### src/rtl/rv_isa_pkg.sv
// ============================================================================
// Module : rv_isa_pkg
// Brief  : RV32 opcodes, loader op_class codes and loader FSM state type.
// Rev    : 1.0
// ============================================================================
`default_nettype none

package rv_isa_pkg;

   localparam logic [6:0] OPC_R      = 7'b0110011;
   localparam logic [6:0] OPC_I      = 7'b0010011;
   localparam logic [6:0] OPC_LOAD   = 7'b0000011;
   localparam logic [6:0] OPC_STORE  = 7'b0100011;
   localparam logic [6:0] OPC_BRANCH = 7'b1100011;

   localparam logic [2:0] CLS_R      = 3'd0;
   localparam logic [2:0] CLS_I      = 3'd1;
   localparam logic [2:0] CLS_LOAD   = 3'd2;
   localparam logic [2:0] CLS_STORE  = 3'd3;
   localparam logic [2:0] CLS_BRANCH = 3'd4;

   typedef enum logic [1:0] {
      ST_IDLE = 2'd0,
      ST_LOAD = 2'd1,
      ST_DONE = 2'd2
   } load_state_t;

endpackage

`default_nettype wire

### src/rtl/rv_field_packer.sv
// ============================================================================
// Module : rv_field_packer
// Brief  : Combinational packing of instruction fields into an RV32 word.
// Rev    : 1.0
// ============================================================================
`default_nettype none

module rv_field_packer
   import rv_isa_pkg::*;
#(
   parameter logic [31:0] NOP_WORD = 32'h00000013
) (
   input  logic [2:0]  i_op_class,
   input  logic [4:0]  i_rd,
   input  logic [4:0]  i_rs1,
   input  logic [4:0]  i_rs2,
   input  logic [2:0]  i_funct3,
   input  logic        i_alt,
   input  logic [12:0] i_imm,
   output logic [31:0] o_word,
   output logic        o_illegal
);

   logic w_is_shift;

   assign w_is_shift = (i_funct3 == 3'b001) || (i_funct3 == 3'b101);

   always_comb begin
      o_word    = NOP_WORD;
      o_illegal = 1'b0;
      case (i_op_class)
         CLS_R:
            o_word = {1'b0, i_alt, 5'b0, i_rs2, i_rs1, i_funct3, i_rd, OPC_R};
         CLS_I:
            // Shifts carry shamt in imm[4:0] and the arith/logic selector in bit 30
            if (w_is_shift)
               o_word = {1'b0, i_alt, 5'b0, i_imm[4:0], i_rs1, i_funct3, i_rd, OPC_I};
            else
               o_word = {i_imm[11:0], i_rs1, i_funct3, i_rd, OPC_I};
         CLS_LOAD:
            o_word = {i_imm[11:0], i_rs1, i_funct3, i_rd, OPC_LOAD};
         CLS_STORE:
            o_word = {i_imm[11:5], i_rs2, i_rs1, i_funct3, i_imm[4:0], OPC_STORE};
         CLS_BRANCH: begin
            o_word    = {i_imm[12], i_imm[10:5], i_rs2, i_rs1, i_funct3,
                         i_imm[4:1], i_imm[11], OPC_BRANCH};
            o_illegal = i_imm[0];
         end
         default: begin
            o_word    = NOP_WORD;
            o_illegal = 1'b1;
         end
      endcase
   end

endmodule

`default_nettype wire

### src/rtl/instr_encoder_loader.sv
// ============================================================================
// Module : instr_encoder_loader
// Brief  : Encodes instruction field bundles and streams them into imem.
// Rev    : 1.0
// ============================================================================
`default_nettype none

module instr_encoder_loader
   import rv_isa_pkg::*;
#(
   parameter int          ADDR_W   = 32,
   parameter int          CNT_W    = 8,
   parameter logic [31:0] NOP_WORD = 32'h00000013
) (
   input  logic              clk,
   input  logic              reset,
   input  logic              start,
   input  logic [ADDR_W-1:0] base_addr,
   input  logic [CNT_W-1:0]  count,
   input  logic              abort,
   input  logic              in_valid,
   output logic              in_ready,
   input  logic [2:0]        op_class,
   input  logic [4:0]        rd,
   input  logic [4:0]        rs1,
   input  logic [4:0]        rs2,
   input  logic [2:0]        funct3,
   input  logic              alt,
   input  logic [12:0]       imm,
   output logic              imem_we,
   output logic [ADDR_W-1:0] imem_addr,
   output logic [31:0]       imem_wdata,
   output logic              busy,
   output logic              done,
   output logic              err
);

   load_state_t       r_state;
   logic [ADDR_W-1:0] r_cur_addr;
   logic [CNT_W-1:0]  r_remaining;
   logic              r_imem_we;
   logic [ADDR_W-1:0] r_imem_addr;
   logic [31:0]       r_imem_wdata;
   logic              r_done;
   logic              r_err;

   logic [31:0]       w_word;
   logic              w_illegal;
   logic              w_accept;

   rv_field_packer #(
      .NOP_WORD (NOP_WORD)
   ) u_packer (
      .i_op_class (op_class),
      .i_rd       (rd),
      .i_rs1      (rs1),
      .i_rs2      (rs2),
      .i_funct3   (funct3),
      .i_alt      (alt),
      .i_imm      (imm),
      .o_word     (w_word),
      .o_illegal  (w_illegal)
   );

   // abort masks ready so no word is consumed in the cancel cycle
   assign in_ready = (r_state == ST_LOAD) && !abort;
   assign w_accept = in_valid && in_ready;

   always_ff @(posedge clk) begin
      if (reset) begin
         r_state      <= ST_IDLE;
         r_cur_addr   <= '0;
         r_remaining  <= '0;
         r_imem_we    <= 1'b0;
         r_imem_addr  <= '0;
         r_imem_wdata <= '0;
         r_done       <= 1'b0;
         r_err        <= 1'b0;
      end else begin
         r_imem_we <= 1'b0;
         r_done    <= 1'b0;
         if (abort) begin
            r_state <= ST_IDLE;
         end else begin
            case (r_state)
               ST_IDLE, ST_DONE: begin
                  if (start) begin
                     r_cur_addr  <= base_addr & ~ADDR_W'(3);
                     r_remaining <= count;
                     r_err       <= 1'b0;
                     if (count == '0) begin
                        r_state <= ST_DONE;
                        r_done  <= 1'b1;
                     end else begin
                        r_state <= ST_LOAD;
                     end
                  end
               end
               ST_LOAD: begin
                  if (w_accept) begin
                     r_imem_we    <= 1'b1;
                     r_imem_addr  <= r_cur_addr;
                     r_imem_wdata <= w_word;
                     r_cur_addr   <= r_cur_addr + ADDR_W'(4);
                     r_remaining  <= r_remaining - CNT_W'(1);
                     if (w_illegal)
                        r_err <= 1'b1;
                     if (r_remaining == CNT_W'(1)) begin
                        r_state <= ST_DONE;
                        r_done  <= 1'b1;
                     end
                  end
               end
               default: r_state <= ST_IDLE;
            endcase
         end
      end
   end

   assign imem_we    = r_imem_we;
   assign imem_addr  = r_imem_addr;
   assign imem_wdata = r_imem_wdata;
   assign busy       = (r_state == ST_LOAD);
   assign done       = r_done;
   assign err        = r_err;

endmodule

`default_nettype wire

### config.mk
export PLATFORM = asap7
export DESIGN_NAME = instr_encoder_loader
export DESIGN_NICKNAME = d
export VERILOG_FILES = /design/src/rtl/rv_isa_pkg.sv /design/src/rtl/rv_field_packer.sv /design/src/rtl/instr_encoder_loader.sv
export SDC_FILE = /design/constraint.sdc
export NUM_CORES = 1
export LEC_CHECK = 0
export BUFFER_PORTS_ARGS = -buffer_cell BUFx3_ASAP7_75t_R
export CORE_UTILIZATION = 50
export CORNER = BC
export CTS_CLUSTER_SIZE = 14
export DETAILED_ROUTE_END_ITERATION = 16
export PLACE_DENSITY = 0.76
export SLEW_MARGIN = 15
export SYNTH_ARGS = -nofsm -noshare
export SYNTH_HDL_FRONTEND = slang
export SYNTH_SLANG_ARGS = --single-unit
### constraint.sdc
# times in ps, capacitances in fF
create_clock -name clk -period 301 [get_ports clk]
set_input_delay 60.2 -clock clk [delete_from_list [all_inputs] [get_ports clk]]
set_output_delay 60.2 -clock clk [all_outputs]
set_load 0.5 [all_outputs]
==> metrics.yaml, run 1 <==
logic_synthesis:
  synth_cell_type_count: 39
  syn_inst: 683
  ys_top_cells_by_count: "DFFHQNx1 (102), INVx1 (102), NAND2x1 (63)"
  synth.ff_latch_count: 102
  synth_top_cell_by_area: "DFFHQNx1"
  synth_area_leaders: "DFFHQNx1 (36%), OA211x2 (7.9%), NAND2x1 (6.7%)"
  yosys_warnings: 1
  ys_async_sr_fraction: 0
  synth_ff_type: "DFFHQNx1"
  synth_seq_area_share: 0.362
  mappedNetlistArea_um2: 82.2
  yosysTopAreaCellShare: 0.362
  syn_area_per_cell_um2: 0.120
clocking:
  htreeDepth: 3
  postCtsHoldBufs: 0
  cts_tree: "done"
  path_clk_slew_ps: 22
  cts.sinks: 102
  cts_buffers: 9
  clockBufferDepth: 2
  cts_post_setup_buffers_inserted: 0
  clock_latency_ps: 50
  cts_resized: 0
  clockRootBuffer: "BUFx4"
pwr:
  pwr_density_cell_nw_per_um2: 11200
  max-vdd-ir-drop_uv: 3550
  cellLeakagePower_nw: 64.3
  power_mw: 1.08
place:
  gp_congestion: 0.559
  dp_slack_ps: 60.5
  dpl_cell_area_um2: 94.3
  hpwlAfterDp_mm: 1.36
  dp_cells: 876
  port_buffers: 142
sta:
  period_needed_ps: 277
  skew_ps: 3.47
  max_freq_ghz: 3.62
  maxSlewHeadroom: 0.703
  final_hold_viol_count: 0
  worst_slack_ps: 24.5
  rsz0062_at_grt: "false"
  tns_ps: 0
  tightest_slew_ps: 95.1
  finalSetupViolations: 0
  finalCritPeriodShare: 0.919
  slew_violations: 0
layout:
  final_cells: 892
  diodes: 0
  layout-drive-gt1-share: 0.396
  final_nets: 873
  final_area_um2: 96.4
  syn_to_final_growth_pct: 17.2
die:
  initial_core_util: 0.508
  num_io_pins: 149
  die_h_um: 14.8
  core_area_um2: 162
  row_count: 47
  die_area_um2: 220
  die_w_um: 14.8
hold_path:
  worstHoldStart: "imm[4]"
  hold_end: "imem_wdata[24]"
  hold_path.class: "in -> reg"
  whs_path_depth: 2
critical_path:
  r2r_cells: 5
  worst_r2r_endpoint: "r_cur_addr[31]"
  end_kind: "output pin"
  r2r_setup_slack_ps: 58
  r2r-start: "r_cur_addr[2]"
  critPathMaxFanout: 49
  worst_ep_required_time_ps: 241
  path_class: "reg -> out"
  start_kind: "flip-flop"
  arrival_ps: 216
global_routing:
  grt_max_degree: 50
  grt_pass1_vias: 6146
  overflow: 0
  grt_pass1_wl_mm: 2.92
  grtUsageTotal: 0.100
routing:
  first_pass_iters: 4
  wl_per_cell_um: 2.06
  drt_iter0_drc: 191
  avgViaCountPerCell: 7.34
  num_vias: 6545
  drt_wl_total_mm: 1.84
  drc: 0
  drtAntennaViolNets: 0
run_status:
  status: "complete, no violations"
flow_run:
  cap_violations: 0
-- flip-flops by register name, indices dropped and copies added, names as in the netlist --
register,cells
imem_addr,30
r_cur_addr,30
imem_wdata,29
r_remaining,8
r_state,2
done,1
err,1
imem_we,1
-- power breakdown --
part | switching (mW) | internal [mW]
sequential | 0.0240 | 0.534
combinational | 0.0824 | 0.0931
clock | 0.172 | 0.171
-- stage by stage --
stage | hold WS [ps] | util
finish | 21.8 | 0.596
global route | 18.7 | 0.596
CTS | 20.0 | 0.596
detailed placement | 48.2 | 0.583
global placement | 47.4 | 0.583
floorplan | 43.6 | -
-- critical path, cell delays in order, from the launching register on --
cell and delay, ps:
DFFHQNx1 58, INVx2 23, NAND2x1 16, INVx1 10
BUFx6f 28, BUFx3 23
-- placed cells by master (no fill, tap or decap), drive strengths merged, types with 4 or more instances in the layout --
master / netlist / layout
DFFHQN: 102 / 102
AOI21: 17 / 17
AO32: 6 / 6
AND2: 29 / 29
OAI22: 8 / 8
OR3: 28 / 28
OR5: 6 / 6
OA21: 38 / 38
NAND2: 63 / 63
AO22: 19 / 19
NOR2: 12 / 12
OR4: 25 / 25
OAI21: 15 / 15
INV: 103 / 104
OR2: 11 / 11
TIELO: 1 / 4
AND4: 11 / 11
AO21: 46 / 46
AND3: 12 / 12
OA211: 56 / 56
BUF: 58 / 169
-- worst max-delay path by stage --
stage	startpoint	endpoint	slack (ps)	depth (start not counted)
5_1_grt	r_state[0]	busy	14	5
6_report	r_state[0]	busy	24	5
3_3_place_gp	r_cur_addr[2]	r_cur_addr[31]	62	5
3_5_place_dp	r_cur_addr[2]	r_cur_addr[31]	61	5
2_1_floorplan	r_cur_addr[2]	r_cur_addr[21]	78	8
4_1_cts	r_state[0]	busy	25	5
-- kinds of logic after synthesis --
kind of cell	synth area share
AO/OA/AOI/OAI	0.294
XOR/XNOR	0.00195
buffers and inverters	0.110
flip-flops	0.362
other	0.000532
AND/OR/NAND/NOR	0.232
-- per-layer routing --
layer | global-route usage | share of wire | routed length, um | vias up
M1 | - | - | - | 2568
M2 | 0.225 | 0.37 | 673 | 3443
M3 | 0.199 | 0.48 | 890 | 428
M4 | 0.0233 | 0.095 | 175 | 106
M5 | 0.0431 | 0.054 | 99 | 0
M6 | 0 | 0 | 0 | 0
M7 | 0 | 0 | 0 | -
-- area by class of cell --
| type | instances | area [um^2] |
|---|---|---|
| Fill cell | 920 | 65.3 |
| Multi-Input combinational cell | 419 | 43.4 |
| Sequential cell | 102 | 29.7 |
| Timing Repair Buffer | 154 | 13.7 |
| Inverter | 103 | 4.53 |
| Tap cell | 94 | 2.74 |
| Clock buffer | 15 | 2.00 |
| Tie cell | 4 | 0.175 |
| Clock inverter | 1 | 0.0729 |
Power figures use the tool's default switching activity.
==> run 2, diff against run 1 <==
SETUP_SLACK_MARGIN = 40.0   (was unset)
==> metrics.yaml, run 2 (same netlist as run 1, synthesis figures left out) <==
critical_path:
  path_class: "reg -> out"
  critPathMaxFanout: 49
  start_kind: "flip-flop"
  r2r_cells: 5
  end_kind: "output pin"
  r2r_setup_slack_ps: 58
  worst_r2r_endpoint: "r_cur_addr[31]"
  arrival_ps: 189
  r2r-start: "r_cur_addr[2]"
  worst_ep_required_time_ps: 241
die:
  die_h_um: 14.8
  core_area_um2: 162
  die_w_um: 14.8
  row_count: 47
  die_area_um2: 220
  num_io_pins: 149
  initial_core_util: 0.508
clocking:
  path_clk_slew_ps: 22
  cts.sinks: 102
  htreeDepth: 3
  clockBufferDepth: 2
  cts_tree: "done"
  clock_latency_ps: 50
  cts_buffers: 9
  clockRootBuffer: "BUFx4"
  postCtsHoldBufs: 0
global_routing:
  gr-max-usage-layer: "M2"
  grt_max_degree: 50
  grtUsagem3: 0.199
  grtUsageTotal: 0.101
  use_m2: 0.226
  grt_pass1_vias: 6152
  grt_pass1_wl_mm: 2.93
  use_m4: 0.0233
  overflow: 0
layout:
  layout-drive-gt1-share: 0.399
  final_nets: 874
  syn_to_final_growth_pct: 17.5
  final_area_um2: 96.6
  final_common_cell: "BUFx3"
  final_cell_mix: "BUFx3 (150), INVx1 (101), DFFHQNx1 (100)"
  diodes: 0
sta:
  slew_violations: 0
  skew_ps: 3.87
  tns_ps: 0
  period_needed_ps: 250
  max_freq_ghz: 4.01
  worst_slack_ps: 51.4
  rsz0062_at_grt: "false"
  finalCritPeriodShare: 0.829
  finalSetupViolations: 0
  final_hold_viol_count: 0
  maxSlewHeadroom: 0.705
  whs_ps: 21.7
  tightest_slew_ps: 94.2
hold_path:
  hold_path.class: "in -> reg"
  hold_end: "imem_wdata[24]"
  whs_path_depth: 2
  worstHoldStart: "imm[4]"
place:
  gp_congestion: 0.559
  hpwlAfterDp_mm: 1.36
  port_buffers: 142
  dpl_cell_area_um2: 94.3
  dp_slack_ps: 60.5
routing:
  drt_wl_total_mm: 1.84
  num_vias: 6601
  drc: 0
  drtAntennaViolNets: 0
  first_pass_iters: 3
  avgViaCountPerCell: 7.39
  drt_iter0_drc: 206
  wl_per_cell_um: 2.06
pwr:
  cellLeakagePower_nw: 64.7
  power_mw: 1.08
  pwr_density_cell_nw_per_um2: 11200
  max-vdd-ir-drop_uv: 3560
flow_run:
  cap_violations: 0
run_status:
  status: "complete, no violations"
run 2: final cells by class:
| type | instances | area [um^2] |
|---|---|---|
| clock inverters | 1 | 0.0729 |
| fillers | 920 | 65.1 |
| well taps | 94 | 2.74 |
| repair buffers | 155 | 13.9 |
| flip-flops and latches | 102 | 29.8 |
| multi-input cells | 419 | 43.4 |
| inverters | 103 | 4.55 |
| clock buffers | 15 | 2.00 |
| tie cells | 4 | 0.175 |
run 2: metrics by stage:
stage                     std cells  utilization
after floorplan                 686            -
after global placement          876        0.583
after detailed placement        876        0.583
after CTS                       893        0.597
after global routing            893        0.598
final                           893        0.598
run 2: power breakdown:
part | switching [mW] | internal [mW] | leakage (nW)
logic | 0.0830 | 0.0939 | 46.1
clock network | 0.173 | 0.171 | 1.73
registers | 0.0237 | 0.534 | 16.8
total | 0.279 | 0.799 | 64.7
run 2: how the worst max path moves through the flow:
| stage | from | end | cells past startpoint | slack [ps] |
|---|---|---|---|---|
| 3_5_place_dp | r_cur_addr[2] | r_cur_addr[31] | 5 | 61 |
| 5_1_grt | r_state[0] | busy | 5 | 42 |
| 4_1_cts | r_state[0] | busy | 5 | 48 |
| 3_3_place_gp | r_cur_addr[2] | r_cur_addr[31] | 5 | 62 |
| 2_1_floorplan | r_cur_addr[2] | r_cur_addr[21] | 8 | 78 |
| 6_report | r_state[0] | busy | 5 | 51 |
run 2: per-layer routing:
| metal | vias up | wire (um) |
|---|---|---|
| M5 | 0 | 100 |
| M4 | 108 | 189 |
| M1 | 2570 | - |
| M3 | 463 | 886 |
| M2 | 3460 | 668 |
| M7 | - | 0 |
| M6 | 0 | 0 |
run 2: worst max-delay path, stage by stage, from the launching register on:
cell,delay (ps)
DFFHQNx2,48
INVx3,14
NAND2x1,13
INVx1,10
BUFx10,25
BUFx6f,21
run 2: repair_timing:
action,4_1_cts,5_1_grt
setup endpoints to repair,1,1
pin swaps,0,0
setup buffers,1,0
resized for setup,2,4
==> run 3, diff against run 2 <==
ABC_AREA = 1   (was unset)
PLACE_DENSITY = 0.75   (was 0.76)
clock period = 230 ps   (was 301 ps; I/O delays follow)
==> metrics.yaml, run 3 <==
place:
  dpl_cell_area_um2: 101
  gp_congestion: 0.594
  port_buffers: 142
  hpwlAfterDp_mm: 1.50
  dp_cells: 960
  dp_slack_ps: 13.5
logic_synthesis:
  synth_compound_area_frac: 0.325
  synth_xor_area_frac: 0.0110
  post-synth-top-count-cell: "INVx1"
  synth_top_cell_by_area: "DFFHQNx1"
  ys_top_cells_by_count: "INVx1 (117), DFFHQNx1 (102), OA21x2 (84)"
  yosys_warnings: 1
  synth_seq_area_share: 0.339
  syn_inst: 743
  yosys.area_share.simple: 0.221
  synth_ff_type: "DFFHQNx1"
  synth.ff_latch_count: 102
  synth_fa_ha_area_frac: 0
  mappedNetlistArea_um2: 87.8
  yosysTopAreaCellShare: 0.339
  syn_area_per_cell_um2: 0.118
  synth_comb_area_leader: "compound AO/OA/AOI/OAI gates"
  synth_area_leaders: "DFFHQNx1 (34%), OA21x2 (9.8%), NAND2x1 (7.8%)"
  synth_cell_type_count: 35
  ys_async_sr_fraction: 0
global_routing:
  grt_pass1_vias: 6719
  grtUsageTotal: 0.103
  grt_pass1_wl_mm: 3.10
  overflow: 0
  grt_max_degree: 33
clocking:
  clockRootBuffer: "BUFx4"
  path_clk_slew_ps: 25
  cts_buffers: 9
  clock_latency_ps: 51
  clockBufferDepth: 2
  htreeDepth: 3
  cts_tree: "done"
  cts.sinks: 102
layout:
  diodes: 0
  final_nets: 994
  final_cells: 1015
  final_cell_mix: "BUFx3 (170), INVx1 (117), DFFHQNx1 (94)"
  layout-drive-gt1-share: 0.418
  fillers: 922
  final_area_um2: 110
  final_common_cell: "BUFx3"
  syn_to_final_growth_pct: 25.4
  multiInputGateArea_um2: 49.4
  seq_area_um2: 29.9
  final_util: 0.644
sta:
  period_needed_ps: 201
  worst_slack_ps: 29.1
  tightest_slew_ps: 80.5
  tns_ps: 0
  finalCritPeriodShare: 0.873
  max_freq_ghz: 4.98
  final_hold_viol_count: 0
  whs_ps: 3.26
  rsz0062_at_grt: "true"
  skew_ps: 3.87
  maxSlewHeadroom: 0.748
  slew_violations: 0
  finalSetupViolations: 0
critical_path:
  worst_ep_required_time_ps: 269
  path_class: "reg -> reg"
  r2r_setup_slack_ps: 29
  worst_r2r_endpoint: "r_cur_addr[24]"
  critPathMaxFanout: 7
  r2r_cells: 9
  startpoint: "r_state[0]"
  r2r-start: "r_state[0]"
  arrival_ps: 240
  start_kind: "flip-flop"
  end_kind: "flip-flop"
pwr:
  pwr_density_cell_nw_per_um2: 13200
  max-vdd-ir-drop_uv: 4450
  power_mw: 1.45
  cellLeakagePower_nw: 74.2
die:
  die_w_um: 15.2
  die_h_um: 15.2
  die_area_um2: 233
  core_area_um2: 171
  initial_core_util: 0.514
  num_io_pins: 149
  row_count: 48
hold_path:
  hold_path.class: "in -> reg"
  hold_end: "imem_wdata[21]"
  whs_path_depth: 3
  worstHoldStart: "rs2[1]"
routing:
  drt_iter0_drc: 119
  drt_wl_total_mm: 2.01
  first_pass_iters: 4
  drc: 0
  wl_per_cell_um: 1.98
  drtAntennaViolNets: 0
  avgViaCountPerCell: 6.86
  num_vias: 6959
run_status:
  status: "complete, no violations"
flow_run:
  cap_violations: 0
[run 3: changes by cell type in the layout (fill, tap and decap cells not counted), moves of 16 or more]
cell	change
OA211x2	-51
OR3x1	-25
AOI21x1	+35
NOR2x1	+45
INVx1	+16
OR4x1	-17
OA21x2	+47
OAI21x1	+18
BUFx3	+20
[run 3: how the worst max path moves through the flow]
stage | end | slack (ps) | cells past startpoint
2_1_floorplan | r_cur_addr[26] | 42 | 8
3_3_place_gp | imem_wdata[20] | 16 | 9
3_5_place_dp | imem_wdata[20] | 14 | 9
4_1_cts | busy | 29 | 4
5_1_grt | busy | 24 | 4
6_report | r_cur_addr[24] | 29 | 9
[run 3: cells by family (layout without fill, tap and decap cells)]
| kind of cell | after synthesis | after routing |
|---|---|---|
| AOI/OAI and AO/OA | 258 | 259 |
| and+or+nand+nor | 212 | 212 |
| buffers and inverters | 164 | 336 |
| DFF | 102 | 102 |
| xor gates and xnor gates | 6 | 6 |
| other | 1 | 4 |
[run 3: worst max-delay path: stages (launching register included)]
cell	delay [ps]
DFFHQNx1	48
INVx3	12
BUFx6f	14
OR3x1	24
NAND2x2	18
BUFx12f	18
BUFx12f	14
OA21x2	17
OAI21x1	9
AOI21x1	9
[run 3: power breakdown]
part	total [mW]	internal (mW)	switching [mW]
registers	0.726	0.702	0.0249
clock network	0.403	0.133	0.270
logic	0.325	0.169	0.156
total	1.45	1.00	0.451
[run 3: cell type report]
cell class | count | share of cell area
clock inverter | 6 | 0.0119
inverter | 121 | 0.0503
timing repair buffer | 198 | 0.180
clock buffer | 10 | 0.00941
timing repair inverter | 1 | 0.000795
tie | 4 | 0.00159
sequential | 102 | 0.271
multi-input combinational | 477 | 0.449
tap | 96 | 0.0254
[run 3: layer usage]
layer / vias up / routed length (um) / track usage
M1: 2741 / - / -
M7: - / 0 / 0
M2: 3709 / 738 / 0.224
M3: 397 / 994 / 0.213
M6: 0 / 0 / 0
M4: 112 / 182 / 0.0263
M5: 0 / 98 / 0.0372
[run 3: timing repair]
item / CTS / global route
hold buffers: 0 / 1
hold endpoints to repair: 0 / 1
cloned: 4 / 2
resized for setup: 38 / 29
pin swaps: 6 / 22
setup buffers: 23 / 9
setup endpoints to repair: 60 / 68
